[src/rtl/systolic_tile_sequencer_pkg.sv]
// Shared state encoding and tile-length helpers for the systolic tile sequencer.
package systolic_tile_sequencer_pkg;

  typedef enum logic [2:0] {
    ST_IDLE  = 3'd0,
    ST_CLEAR = 3'd1,
    ST_FEED  = 3'd2,
    ST_FLUSH = 3'd3,
    ST_DONE  = 3'd4
  } state_e;

  function automatic int unsigned max_dim(input int unsigned rows, input int unsigned cols);
    return (rows > cols) ? rows : cols;
  endfunction

  // Number of injection cycles needed for the last operand to enter the far lane.
  function automatic int unsigned feed_window(input int unsigned k_len,
                                              input int unsigned rows,
                                              input int unsigned cols);
    return k_len + max_dim(rows, cols) - 1;
  endfunction

  // Cycles for the wavefront to cross the array after the last injection.
  function automatic int unsigned flush_len(input int unsigned rows, input int unsigned cols);
    return rows + cols - 1;
  endfunction

endpackage

[src/rtl/systolic_tile_sequencer_skew_mask_gen.sv]
// Per-lane injection enables: lane l is active while 0 <= feed_t - l < k_len.
module skew_mask_gen
  import systolic_tile_sequencer_pkg::*;
#(
  parameter int unsigned LANES = 4,
  parameter int unsigned KW    = 8
) (
  input  logic [KW:0]      feed_t_i,
  input  logic [KW-1:0]    k_len_i,
  input  logic             en_i,
  output logic [LANES-1:0] mask_c
);

  for (genvar l = 0; l < LANES; l++) begin : g_lane
    localparam logic [KW:0] LANE = (KW+1)'(l);
    assign mask_c[l] = en_i && (feed_t_i >= LANE) && ((feed_t_i - LANE) < {1'b0, k_len_i});
  end

endmodule

[src/rtl/systolic_tile_sequencer.sv]
// Sequences one output-stationary matmul tile: clear, skewed operand feed,
// wavefront flush, then a one-cycle done/result_valid pulse.
module systolic_tile_sequencer
  import systolic_tile_sequencer_pkg::*;
#(
  parameter int unsigned ROWS = 4,
  parameter int unsigned COLS = 4,
  parameter int unsigned KW   = 8
) (
  input  logic            clk,
  input  logic            reset,
  input  logic            start,
  input  logic            abort,
  input  logic [KW-1:0]   k_len,
  output logic            busy,
  output logic            pe_clear,
  output logic [KW:0]     feed_t,
  output logic [ROWS-1:0] a_valid,
  output logic [COLS-1:0] b_valid,
  output logic            result_valid,
  output logic            done
);

  localparam int unsigned FW  = KW + 1;
  localparam int unsigned FLW = $clog2(ROWS + COLS);
  localparam logic [FLW-1:0] FLUSH_LAST = FLW'(flush_len(ROWS, COLS) - 1);

  state_e          state_q, state_d;
  logic [KW-1:0]   k_len_q, k_len_d;
  logic [FW-1:0]   feed_cnt_q, feed_cnt_d;
  logic [FLW-1:0]  flush_cnt_q, flush_cnt_d;
  logic [FW-1:0]   feed_last;

  logic            busy_q, busy_d;
  logic            pe_clear_q, pe_clear_d;
  logic [FW-1:0]   feed_t_q, feed_t_d;
  logic            done_q, done_d;
  logic            feed_en;
  logic [ROWS-1:0] a_valid_q, a_mask_c;
  logic [COLS-1:0] b_valid_q, b_mask_c;

  assign feed_last = FW'(feed_window(32'(k_len_q), ROWS, COLS) - 1);

  // Next state and Moore outputs derived from the next state, so outputs align with state.
  always_comb begin
    state_d     = state_q;
    k_len_d     = k_len_q;
    feed_cnt_d  = feed_cnt_q;
    flush_cnt_d = flush_cnt_q;

    unique case (state_q)
      ST_IDLE: begin
        if (start && !abort) begin
          k_len_d = k_len;
          state_d = ST_CLEAR;
        end
      end
      ST_CLEAR: begin
        if (abort) begin
          state_d = ST_IDLE;
        end else if (k_len_q == '0) begin
          state_d     = ST_FLUSH;
          flush_cnt_d = '0;
        end else begin
          state_d    = ST_FEED;
          feed_cnt_d = '0;
        end
      end
      ST_FEED: begin
        if (abort) begin
          state_d = ST_IDLE;
        end else if (feed_cnt_q == feed_last) begin
          state_d     = ST_FLUSH;
          flush_cnt_d = '0;
        end else begin
          feed_cnt_d = feed_cnt_q + FW'(1);
        end
      end
      ST_FLUSH: begin
        if (abort) begin
          state_d = ST_IDLE;
        end else if (flush_cnt_q == FLUSH_LAST) begin
          state_d = ST_DONE;
        end else begin
          flush_cnt_d = flush_cnt_q + FLW'(1);
        end
      end
      ST_DONE:  state_d = ST_IDLE;
      default:  state_d = ST_IDLE;
    endcase

    feed_en    = (state_d == ST_FEED);
    busy_d     = (state_d != ST_IDLE);
    pe_clear_d = (state_d == ST_CLEAR);
    feed_t_d   = feed_en ? feed_cnt_d : '0;
    done_d     = (state_d == ST_DONE);
  end

  skew_mask_gen #(.LANES(ROWS), .KW(KW)) u_a_mask (
    .feed_t_i (feed_t_d),
    .k_len_i  (k_len_d),
    .en_i     (feed_en),
    .mask_c   (a_mask_c)
  );

  skew_mask_gen #(.LANES(COLS), .KW(KW)) u_b_mask (
    .feed_t_i (feed_t_d),
    .k_len_i  (k_len_d),
    .en_i     (feed_en),
    .mask_c   (b_mask_c)
  );

  always_ff @(posedge clk or posedge reset) begin
    if (reset) begin
      state_q     <= ST_IDLE;
      k_len_q     <= '0;
      feed_cnt_q  <= '0;
      flush_cnt_q <= '0;
      busy_q      <= 1'b0;
      pe_clear_q  <= 1'b0;
      feed_t_q    <= '0;
      done_q      <= 1'b0;
      a_valid_q   <= '0;
      b_valid_q   <= '0;
    end else begin
      state_q     <= state_d;
      k_len_q     <= k_len_d;
      feed_cnt_q  <= feed_cnt_d;
      flush_cnt_q <= flush_cnt_d;
      busy_q      <= busy_d;
      pe_clear_q  <= pe_clear_d;
      feed_t_q    <= feed_t_d;
      done_q      <= done_d;
      a_valid_q   <= a_mask_c;
      b_valid_q   <= b_mask_c;
    end
  end

  assign busy         = busy_q;
  assign pe_clear     = pe_clear_q;
  assign feed_t       = feed_t_q;
  assign a_valid      = a_valid_q;
  assign b_valid      = b_valid_q;
  assign result_valid = done_q;
  assign done         = done_q;

endmodule

[config.mk]
export PLATFORM = asap7
export DESIGN_NAME = systolic_tile_sequencer
export DESIGN_NICKNAME = d
export VERILOG_FILES = /design/src/rtl/systolic_tile_sequencer_pkg.sv /design/src/rtl/systolic_tile_sequencer_skew_mask_gen.sv /design/src/rtl/systolic_tile_sequencer.sv
export SDC_FILE = /design/constraint.sdc
export NUM_CORES = 1
export LEC_CHECK = 0
export BUFFER_PORTS_ARGS = -buffer_cell BUFx2_ASAP7_75t_R
export CAP_MARGIN = 20
export CORE_AREA = 1 1 11.3 11.5
export CORNER = WC
export DETAILED_ROUTE_END_ITERATION = 6
export DIE_AREA = 0 0 12.3 12.5
export GPL_ROUTABILITY_DRIVEN = 0
export PLACE_DENSITY = 0.76
export SYNTH_ARGS = -nofsm -noshare
export SYNTH_HDL_FRONTEND = slang
export SYNTH_SLANG_ARGS = --single-unit
[constraint.sdc]
# times in ps, capacitances in fF
create_clock -name clk -period 2280 [get_ports clk]
set_input_delay 342 -clock clk [delete_from_list [all_inputs] [get_ports clk]]
set_output_delay 342 -clock clk [all_outputs]
set_load 5 [all_outputs]
; Yosys cells after proc, flatten, opt, wreduce, memory -nomap -nowiden
; Cells that the tools add are included.
[classes]
n_addsub = 8
n_lt_le_gt_ge = 7
eq_ne = 14
n_mux = 23
n_reduce_logical = 14
[ops]
columns = op, count
row1 = $mux W9, 5
row2 = $lt A9 B8 Y1, 4
row3 = $mux W3, 11
row4 = $sub A9 B2 Y9 const B, 3
row5 = $ge A9 B2 Y1 const B, 2
row6 = $pmux W9 S2, 1
row7 = $sub A9 B1 Y9 const B, 2
row8 = $mux W8, 2
row9 = $ne A2 B2 Y1 const B, 6
row10 = $pmux W3 S4, 1
row11 = $add A8 B3 Y9 const B, 1
row12 = $add A9 B1 Y9 const B, 1
row13 = $eq A3 B2 Y1 const B, 3
row14 = $eq A9 B9 Y1, 1
row15 = $ge A9 B1 Y1 const B, 1
row16 = $pmux W3 S3, 1
row17 = $logic_and A1 B1 Y1, 8
row18 = $logic_not A8 Y1, 1
row19 = $reduce_and A7 Y1, 1
row20 = $eq A3 B1 Y1 const B, 2
row21 = $eq A3 B3 Y1 const B, 2
row22 = $reduce_bool A3 Y1, 2
row23 = $add A3 B1 Y3 const B, 1
row24 = $logic_not A3 Y1, 1
row25 = 3 further kinds, 3
[totals]
reg_bits = 39

; Depth between registers and ports, before layout
; Gate-level depths: netlist of run 1.
[depth]
depth_word = 12
ltp_mapped = 16

; By module
; A second synthesis of run 1 with hierarchy kept.
[unflattened]
cells_unflattened = 504
hier_area_um2 = 63.481
[modules_own_cells]
columns = mod, instances, cells_per_inst, area_per_inst_um2, seq_area_each_um2
row1 = systolic_tile_sequencer, 1, 230, 35.021, 15.921
row2 = skew_mask_gen, 2, 137, 14.230, 0.000

; Worst setup path before layout of run 1
; No wires, ideal clock.
[synth_path]
path_kind = in2reg
startpoint = input abort
endpoint = register b_valid_q[3] (netlist: b_valid[3])
arrival_time_ps = 934.2
t_required_ps = 2245.3
slack_ps = 1311.1
stages = 13
path_cell_list = OR4x1 > OR3x1 > INVx1 > OA211x2 > BUFx6f > AOI211x1 > OAI21x1 > INVx3 > OR5x1 > BUFx3 > AO222x2 > OA222x2 > NOR2x2
[synth_via]
elab_chain_len = 9
word_cells_on_any_way = 19
classes_between = add/sub: 1 / order compare: 2 / eq/ne: 1 / mux: 11 / reduce/logical: 4
[synth_rtl]
columns = item, line_no
row1 = "start, declared", systolic_tile_sequencer.sv:13  ; input logic abort,
row2 = $logic_not A1 Y1, systolic_tile_sequencer.sv:53  ; if (start && !abort) begin
row3 = $logic_and A1 B1 Y1, systolic_tile_sequencer.sv:53
row4 = $mux W3, systolic_tile_sequencer.sv:53
row5 = $pmux W3 S4, systolic_tile_sequencer.sv:51  ; unique case (state_q)
row6 = $eq A3 B2 Y1, systolic_tile_sequencer.sv:92  ; feed_en = (state_d == ST_FEED);
row7 = $mux W9 (*), systolic_tile_sequencer.sv:95  ; feed_t_d = feed_en ? feed_cnt_d : '0;
row8 = via feed_t_d[4], systolic_tile_sequencer.sv:36  ; logic [FW-1:0] feed_t_q, feed_t_d;
row9 = $sub A9 B2 Y9 or $ge A9 B2 Y1 (tied branches), --
row10 = $lt A9 B8 Y1 or $logic_and A1 B1 Y1 (tied branches), --
row11 = $logic_and A1 B1 Y1 (*), --
row12 = via a_mask_c[3], systolic_tile_sequencer.sv:39  ; logic [ROWS-1:0] a_valid_q, a_mask_c;
row13 = "end signal, assigned", systolic_tile_sequencer.sv:135  ; b_valid_q <= b_mask_c;
row14 = "end, declared", systolic_tile_sequencer.sv:40  ; logic [COLS-1:0] b_valid_q, b_mask_c;
; Mark *: on every way through the listed nets, which the timed path passes. The rest lies on a longest branch.
; A chain may end at the register's enable or synchronous reset.

; Worst setup path in the final report of run 1
; Same ends and word-level chain as after synthesis.

==> results.ini, run 1 <==
[status]
status=complete, no violations

[synth]
synth_area_leaders=DFFASRHQNx1 (31%), INVx1 (4.9%), XNOR2x2 (4.5%)
postSynth.asyncResetShare_pct=100
synth_top_flop_cell=DFFASRHQNx1
syn_inst=367
synthTopCellsByCount=INVx1 (52), DFFASRHQNx1 (38), AND3x1 (23), NAND2x1 (23), OR3x1 (22)
yosysTopAreaCell=DFFASRHQNx1
synth_seq_cells=38
synth_cell_types=44
ys_warn_count=1
netlist.area_leader.share_pct=31.0
syn-cell-area_um2=46.5
synth-seq-area-share_pct=31.0
yosysMostFrequentCell=INVx1
postSynthAreaPerCell_um2=0.127

[sta]
fin_crit_ps=972
tightest_slew_ps=264
max_slew_margin_pct=17.5
worst_clock_skew_ps=11.0
rsz0062_at_grt=no
finalSetupViolations=0
drv_slew=0
hold_viol=0
holdWs_ps=111
fin_setup_tns_ps=0
fmax_mhz=1030
layout_worst_path_cycle_share_pct=42.6

[placed_design]
dp_hpwl_um=738
numPortBuffers=32
post_dp_cell_area_um2=51.4

[power_and_ir_drop]
p_seq_share_pct=33.0
combPwrFrac_pct=46.2
p_sw_w=0.0000198
total_power_w=0.0000495
clkPwrFrac_pct=20.8
p_int_w=0.0000291
ir_drop_mv=0.429
swShare_pct=40.0
p_leak_nw=594
p_per_area_nw_per_um2=948

[run]
drv_cap=0

[floorplan]
dieArea_um2=154
die_x_um=12.3
initial_core_util_pct=44.2
io_pins=33
design.core.area_um2=105
num_rows=38
die_h_um=12.5

[critical_path]
cp_data_required_time_ps=2339
start_kind=input pin
rrSetupSlack_ps=1381
critical_path_class=in2reg
crit_fanout=9
cp-end-kind=register
arrival_ps=1031

[drt]
dr_wl_m3_um=499
first_iter_violations=148
drtAntennaViolNets=0
vias_per_cell=7.35
drc_errors=0
avgRoutedWirePerCell_um=1.93
routed-wl-m4_um=76
vias=3711
wl_m2_um=368
wl_um=976
dr.pass1.iters=4

[cts]
cts_hold_buf=0
cts_resized=0
clk_latency_ps=85
htreeDepth=2
path_clk_slew_ps=57
cts-buffers-inserted=5
cts_sinks=38
cts_tree=built
cts_setup_buffers=0
cts_root_buffer=BUFx2
cts.path.max_buffers=2

[worst_hold_path]
worstHoldPathType=reg2reg

[final_layout]
layout-area-overhead-vs-synth_pct=12.3
final_nets=440
layout-drive-gt1-share_pct=32.2
diodes=0
stdcell_area_um2=52.2
fillers=551

[global_routing]
grt_max_degree=39
grt.overflow.total=0
grt_pass1_wl_um=1560
track_usage_pct=7.84
grt_pass1_vias=3249

==> layer usage <==
layer	up-vias	GRT usage (%)	part of all wire [%]
M1	1391	-	-
M2	2071	17.9	38
M3	223	16.3	51
M4	26	1.57	7.8
M5	0	2.28	3.2
M6	0	0	0
M7	-	0	0
==> layout make-up <==
type	instances	area, um2	share of cell area [%]
clock inverter	1	0.0729	0.140
clock buffer	7	0.773	1.48
tap	76	2.22	4.24
multi-input combinational	255	28.1	53.8
sequential	38	14.4	27.6
inverter	57	2.62	5.02
timing repair buffer	33	2.41	4.61
tie	38	1.66	3.18
==> power by group through the flow <==
| stage | combinational, W | sequential, W | clock (W) |
|---|---|---|---|
| floorplan | 0.0000208 | 0.0000160 | 0 |
| global placement | 0.0000225 | 0.0000167 | 0 |
| detailed placement | 0.0000227 | 0.0000167 | 0 |
| CTS | 0.0000227 | 0.0000163 | 0.0000104 |
| global route | 0.0000239 | 0.0000165 | 0.0000109 |
| finish | 0.0000229 | 0.0000163 | 0.0000103 |
==> critical path: stages <==
cell and delay [ps]:
BUFx2 36, OR4x1 82, OR3x1 69, INVx1 33, OA211x2 67, AOI211x1 46, OAI21x1 60, INVx3 40
OR5x1 107, AO222x2 79, OA222x2 50, NOR2x2 15
==> sequential cells by signal, summed over array words and instances (netlist names) <==
register	cells
feed_cnt_q	9
done	1
b_valid	4
flush_cnt_q	3
pe_clear	1
feed_t	9
k_len_q	8
busy	1
state_q	2
==> metrics by stage <==
| step | worst slack (ps) | instances | utilization, % |
|---|---|---|---|
| floorplan | 1311 | 404 | - |
| finish | 1308 | 505 | 49.6 |
| global route | 1296 | 505 | 49.6 |
| global placement | 1239 | 497 | 48.8 |
| CTS | 1317 | 505 | 49.6 |
| detailed placement | 1223 | 497 | 48.8 |
==> cells in the final DEF, fill, tap and decap left out, drive strengths merged, types with 6 or more instances in the layout <==
cell type,instances
OR3,22
AO21,18
BUF,40
AND3,23
OR5,6
OA21,18
NAND2,24
OAI21,14
OR4,12
AND4,11
TIEHI,38
NOR2,11
INV,58
DFFASRHQN,38
XNOR2,15
AND2,16
OA211,13
==> final timing paths <==
kind,startpoint,to,cells past startpoint
max,abort,b_valid[3]$_DFF_PP0_,12
min,flush_cnt_q[2]$_DFFE_PP0P_,flush_cnt_q[2]$_DFFE_PP0P_,2
max reg2reg,k_len_q[3]$_DFF_PP0_,b_valid[3]$_DFF_PP0_,13
min reg2reg,flush_cnt_q[2]$_DFFE_PP0P_,flush_cnt_q[2]$_DFFE_PP0P_,2
max in group asynchronous,reset,feed_cnt_q[6]$_DFF_PP0_,2
min in group asynchronous,reset,flush_cnt_q[2]$_DFFE_PP0P_,2
==> logic make-up (layout without fill, tap and decap cells) <==
group | after synthesis | after routing | share of synthesized area [%]
AO/OA/AOI/OAI | 94 | 94 | 24.3
XOR/XNOR | 19 | 19 | 6.61
adder cells (fa/ha/maj) | 5 | 5 | 1.41
buffers and inverters | 73 | 98 | 8.56
flip-flops | 38 | 38 | 31.0
other | 1 | 38 | 0.0940
AND/OR/NAND/NOR | 137 | 137 | 28.1
(Power assumes the default switching activity.)
==> inputs of run 2 (changes only) <==
- ABC_AREA: default -> 1
- CORE_AREA: 1 1 11.3 11.5 -> 1 1 12 12.2
- DIE_AREA: 0 0 12.3 12.5 -> 0 0 13 13.2
- PLACE_DENSITY: 0.76 -> 0.78
- clock period: 2280 -> 890 ps (I/O delays scaled with it)
==> run 2 against run 1 <==
Compared with the run above:
- wire length fell by 1.9%
- largest cell class unchanged
- die area rose by 12%
- clock skew fell by 6.0 ps
- largest power group unchanged
==> results.ini, run 2 <==
[final_layout]
fillers=643  ; +17%
diodes=0  ; unchanged
stdcell_area_um2=59.7  ; +14%
layout_common_cells=INVx1 (81), NAND2x1 (56), BUFx2 (41), OAI21x1 (39), AOI21x1 (39)
layout-area-overhead-vs-synth_pct=12.4  ; about the same
final_nets=520  ; +18%
stdcell_count=591  ; +17%
final_common_cell=INVx1
fin_util_pct=49.2  ; -0.39 points
multi_input_area_um2=33.4  ; +19%
layout-drive-gt1-share_pct=25.9  ; -6.2 points
regArea_um2=14.4  ; unchanged

[synth]
postSynth.asyncResetShare_pct=100  ; unchanged
syn-cell-area_um2=53.2  ; +14%
synthAdderAreaFrac_pct=0.247  ; -1.2 points
ys_warn_count=1  ; unchanged
synth-simple-area-share_pct=32.4  ; +4.3 points
postSynthAreaPerCell_um2=0.121  ; -4.2%
synth_xor_area_share_pct=7.27  ; +0.65 points
synth_area_leaders=DFFASRHQNx1 (27%), NAND2x1 (9.2%), AOI21x1 (8.6%)
netlist.area_leader.share_pct=27.1  ; -3.9 points
synth_comb_area_leader=simple AND/OR/NAND/NOR gates
synth_seq_cells=38  ; unchanged
synth_cell_types=36  ; -18%
synthTopCellsByCount=INVx1 (82), NAND2x1 (56), AOI21x1 (39), OAI21x1 (39)
synth_top_flop_cell=DFFASRHQNx1
synth-seq-area-share_pct=27.1  ; -3.9 points
yosysMostFrequentCell=INVx1
synth_compound_area_share_pct=23.0  ; -1.2 points
syn_inst=438  ; +19%
yosysTopAreaCell=DFFASRHQNx1

[cts]
cts_setup_buffers=0  ; unchanged
cts_hold_buf=0  ; unchanged
cts-buffers-inserted=5  ; unchanged
htreeDepth=2  ; unchanged
clk_latency_ps=82  ; -3 ps
cts_sinks=38  ; unchanged
cts_tree=built
cts_resized=0  ; unchanged
cts_root_buffer=BUFx4
cts.path.max_buffers=2  ; unchanged
path_clk_slew_ps=36  ; -21 ps

[drt]
dr.pass1.iters=3  ; -1
vias_per_cell=6.11  ; -17%
drc_errors=0  ; unchanged
avgRoutedWirePerCell_um=1.62  ; -16%
drtAntennaViolNets=0  ; unchanged
vias=3612  ; -2.7%
first_iter_violations=60  ; -59%
wl_um=957  ; -1.9%

[critical_path]
slowest_delay_ps=117  ; +10 ps
path_cells=NOR2x2, NAND3x1, XOR2x2, NAND3x2, NOR2x2, NAND2x1, OAI21x1, NOR2x2, INVx5, AOI21x1, BUFx2, BUFx2, XNOR2x2, NAND2x1, AO21x1, OAI21x1, AOI21x1
crit_top_cell=NOR2x2
cp-end-kind=register
start_kind=register
crit_fanout=8  ; -1
critical_path_class=reg2reg
cp_data_required_time_ps=946  ; -1393 ps
arrival_ps=913  ; -118 ps
cp_slowest_cell=DFFASRHQNx1

[placed_design]
dp_hpwl_um=834  ; +13%
post_dp_cell_area_um2=58.6  ; +14%
dp_cells=578  ; +16%
numPortBuffers=32  ; unchanged

[global_routing]
grt_pass1_vias=3534  ; +8.8%
grt.overflow.total=0  ; unchanged
grt_max_degree=29  ; -26%
track_usage_pct=7.08  ; -0.76 points
grt_pass1_wl_um=1600  ; +2.5%

[sta]
holdWs_ps=61.5  ; -49.3 ps
worst_clock_skew_ps=4.96  ; -6.02 ps
tightest_slew_ps=186  ; -78.3 ps
rsz0062_at_grt=no
finalSetupViolations=0  ; unchanged
hold_viol=0  ; unchanged
drv_slew=0  ; unchanged
fin_crit_ps=857
layout_worst_path_cycle_share_pct=96.3
fmax_mhz=1170
fin_setup_tns_ps=0  ; unchanged
max_slew_margin_pct=42.0  ; +24 points

[run]
drv_cap=0  ; unchanged

[floorplan]
io_pins=33  ; unchanged
initial_core_util_pct=43.8  ; -0.38 points
dieArea_um2=172  ; +12%
num_rows=41  ; +7.9%
die_h_um=13.2  ; +5.6%
die_x_um=13  ; +5.7%
design.core.area_um2=121  ; +15%

[power_and_ir_drop]
p_per_area_nw_per_um2=2730  ; +190%
p_leak_nw=611  ; +3.0%
ir_drop_mv=1.39  ; +220%

[status]
status=complete, no violations

[worst_hold_path]
worstHoldPathType=in2async

## run 2: cells by family after synthesis
logic type	after synthesis
buffers and inverters	103
and+or+nand+nor	164
xor gates and xnor gates	24
DFF	38
other	1
adders and majority gates	1
AOI/OAI and AO/OA	107
## run 2: layout make-up
cell class | count | share of cell area, %
Clock buffer | 5 | 0.854
Clock inverter | 3 | 0.415
Inverter | 87 | 6.61
Multi-Input combinational cell | 296 | 56.0
Sequential cell | 38 | 24.1
Tap cell | 82 | 4.00
Tie cell | 38 | 2.78
Timing Repair Buffer | 42 | 5.25
## run 2: through the flow
| step | power (W) | setup WS [ps] |
|---|---|---|
| detailed placement | 0.000139 | 15.9 |
| global placement | 0.000138 | 41.0 |
| CTS | 0.000163 | 10.8 |
| floorplan | 0.000131 | 104 |
| global route | 0.000171 | 4.36 |
| finish | 0.000163 | 33.0 |
## run 2: critical path, delay by kind of cell (launching register included)
kind,cells,cell delay [ps]
simple gates,7,281
compound gates,5,183
buf+inv,3,125
xor+xnor,2,118
flops,1,117
## run 2: path summary, 6_finish.rpt
kind	slack, ps	from	end	cells after the start
setup / recovery	33	k_len_q[1]$_DFF_PP0_	b_valid[2]$_DFF_PP0_	17
hold / removal	62	reset	flush_cnt_q[0]$_DFFE_PP0P_	2
setup reg to reg	33	k_len_q[1]$_DFF_PP0_	b_valid[2]$_DFF_PP0_	17
hold reg to reg	99	flush_cnt_q[1]$_DFFE_PP0P_	flush_cnt_q[1]$_DFFE_PP0P_	1
max in group asynchronous	681	reset	feed_t[1]$_DFF_PP0_	3
min in group clk	90	k_len[0]	k_len_q[0]$_DFF_PP0_	2
## run 2: where the power goes
group | switching (W) | total [W] | internal [W]
logic | 0.0000584 | 0.0000966 | 0.0000376
clock network | 0.0000143 | 0.0000236 | 0.00000929
registers | 0.00000735 | 0.0000430 | 0.0000356
total | 0.0000801 | 0.000163 | 0.0000825
## run 2: routing by layer
metal  track usage, %  up-vias  wire length (um)
M4               1.23       32                64
M1                  -     1463                 -
M7                  0        -                 0
M5               1.89        0                30
M2               14.9     1963               323
M6                  0        0                 0
M3               16.1      154               539
==> inputs of run 3 (changes only) <==
- ABC_AREA: 1 -> default
- CORE_AREA: 1 1 12 12.2 -> 1 1 11.3 11.5
- DIE_AREA: 0 0 13 13.2 -> 0 0 12.3 12.5
- PLACE_DENSITY: 0.78 -> 0.79
==> run 3 against run 2 <==
Compared with the run above:
- critical path depth shrank 5
- sequential cell count did not move
- global-route usage grew 0.92 points
- combinational power shrank 37%
- clock skew up 5.2 ps
- setup slack gained 3.6 ps
- sequential power fell by 7.0%
- final area shrank 12%
- register-to-register slack better by 4 ps
- power down 26%
- clock power is 17% lower
- critical path type unchanged
- largest power group unchanged
==> results.ini, run 3 (same netlist as run 1, synthesis figures left out) <==
[power_and_ir_drop]
ir_drop_mv=0.816  ; -41%
combPwrFrac_pct=50.5  ; -8.7 points
p_sw_w=0.0000495  ; -38%
p_seq_share_pct=33.1  ; +6.7 points
p_leak_nw=598  ; -2.2%
swShare_pct=41.0  ; -8.1 points
p_per_area_nw_per_um2=2300  ; -16%
clkPwrFrac_pct=16.3  ; +1.8 points
p_int_w=0.0000707  ; -14%

[sta]
fin_crit_ps=853  ; -3.59 ps
layout_worst_path_cycle_share_pct=95.9  ; -0.40 points
drv_slew=0  ; unchanged
fin_setup_tns_ps=0  ; unchanged
rsz0062_at_grt=no
worst_clock_skew_ps=10.1  ; +5.19 ps
holdWs_ps=88.0  ; +26.4 ps
tightest_slew_ps=258  ; +72.1 ps
fmax_mhz=1170  ; +0.42%
hold_viol=0  ; unchanged
max_slew_margin_pct=19.5  ; -23 points
finalSetupViolations=0  ; unchanged

[global_routing]
grt_max_degree=39  ; +34%
grt_pass1_vias=3330  ; -5.8%
grt.overflow.total=0  ; unchanged
grt_pass1_wl_um=1590  ; -0.81%
track_usage_pct=8.00  ; +0.92 points

[cts]
cts_resized=0  ; unchanged
path_clk_slew_ps=53  ; +16 ps
cts_tree=built
cts_hold_buf=0  ; unchanged
htreeDepth=2  ; unchanged
cts_root_buffer=BUFx2
cts.path.max_buffers=2  ; unchanged
clk_latency_ps=80  ; about the same
cts_sinks=38  ; unchanged
cts_setup_buffers=0  ; unchanged
cts-buffers-inserted=5  ; unchanged

[drt]
drtAntennaViolNets=0  ; unchanged
first_iter_violations=86  ; +43%
routed-wl-m4_um=90  ; +41%
avgRoutedWirePerCell_um=1.92  ; +19%
drc_errors=0  ; unchanged
wl_um=983  ; +2.7%
dr_wl_m3_um=508  ; -5.8%
dr.pass1.iters=4  ; +1
vias_per_cell=7.33  ; +20%
vias=3748  ; +3.8%
wl_m2_um=348  ; +7.7%

[final_layout]
layout-drive-gt1-share_pct=33.1  ; +7.2 points
diodes=0  ; unchanged
fillers=598  ; -7.0%
layout-area-overhead-vs-synth_pct=12.9
final_common_cell=INVx1
layout_common_cells=INVx1 (51), BUFx2 (46), DFFASRHQNx1 (38), TIEHIx1 (38)
final_nets=448  ; -14%

[critical_path]
cp_data_required_time_ps=945  ; about the same
start_kind=register
critical_path_class=reg2reg
crit_fanout=9  ; +1
arrival_ps=909  ; -4 ps
cp-end-kind=register

[floorplan]
dieArea_um2=154  ; -10%
design.core.area_um2=105  ; -13%
die_h_um=12.5  ; -5.3%
initial_core_util_pct=44.2  ; +0.38 points
num_rows=38  ; -7.3%
io_pins=33  ; unchanged
die_x_um=12.3  ; -5.4%

[placed_design]
numPortBuffers=32  ; unchanged
dp_hpwl_um=776  ; -7.0%

[worst_hold_path]
worstHoldPathType=in2reg

[run]
drv_cap=0  ; unchanged

[status]
status=complete, no violations

## run 3: metrics by stage
stage | total power (W) | setup slack [ps] | cell area, um2 | std cells | utilization (%)
finish | 0.000121 | 36.6 | 52.5 | 511 | 49.9
global route | 0.000125 | 7.88 | 52.5 | 511 | 49.9
CTS | 0.000121 | 43.1 | 52.5 | 511 | 49.9
detailed placement | 0.000101 | 41.5 | 52.0 | 505 | 49.4
global placement | 0.000101 | 57.3 | 52.0 | 505 | 49.4
floorplan | 0.0000933 | 66.3 | 48.1 | 404 | -
## run 3: final cells by class
type / instances / area (um2) / share of cell area, %
multi-input combinational: 255 / 28.1 / 53.5
timing repair buffer: 41 / 2.99 / 5.69
clock buffer: 6 / 0.539 / 1.03
tap: 76 / 2.22 / 4.22
inverter: 57 / 2.62 / 5.00
tie: 38 / 1.66 / 3.16
sequential: 38 / 14.4 / 27.4
## run 3: power groups by stage
stage | Clock [W] | Sequential (W) | Combinational [W]
3_3_place_gp | 0 | 0.0000408 | 0.0000599
4_1_cts | 0.0000200 | 0.0000400 | 0.0000608
3_5_place_dp | 0 | 0.0000409 | 0.0000606
2_1_floorplan | 0 | 0.0000408 | 0.0000525
6_report | 0.0000197 | 0.0000400 | 0.0000611
5_1_grt | 0.0000210 | 0.0000405 | 0.0000639
## run 3: worst paths after layout
check / startpoint / end / slack [ps] / cells past startpoint
max: done$_DFF_PP0_ / b_valid[3]$_DFF_PP0_ / 37 / 12
min in group asynchronous: reset / pe_clear$_DFF_PP0_ / 107 / 2
max reg2reg: done$_DFF_PP0_ / b_valid[3]$_DFF_PP0_ / 37 / 12
max in group asynchronous: reset / k_len_q[4]$_DFF_PP0_ / 720 / 2
min: abort / done$_DFF_PP0_ / 88 / 3
min reg2reg: flush_cnt_q[2]$_DFFE_PP0P_ / flush_cnt_q[2]$_DFFE_PP0P_ / 114 / 2
## run 3: metal layers
metal  share of wire, %  vias to the layer above  GRT usage, %
M5                  3.0                        4          2.28
M3                   52                      248          17.0
M1                    -                     1406             -
M6                 0.51                        0             0
M4                  9.2                       41          1.78
M7                    0                        -             0
M2                   35                     2049          17.8
## run 3: critical path, cell delays in order (launching register included)
cell and delay (ps):
DFFASRHQNx1 123, INVx1 50, OR4x1 86, OR3x1 70, INVx1 33, OA211x2 66
AOI211x1 45, OAI21x1 60, INVx3 40, OR5x1 108, AO222x2 79, OA222x2 50
NOR2x2 15
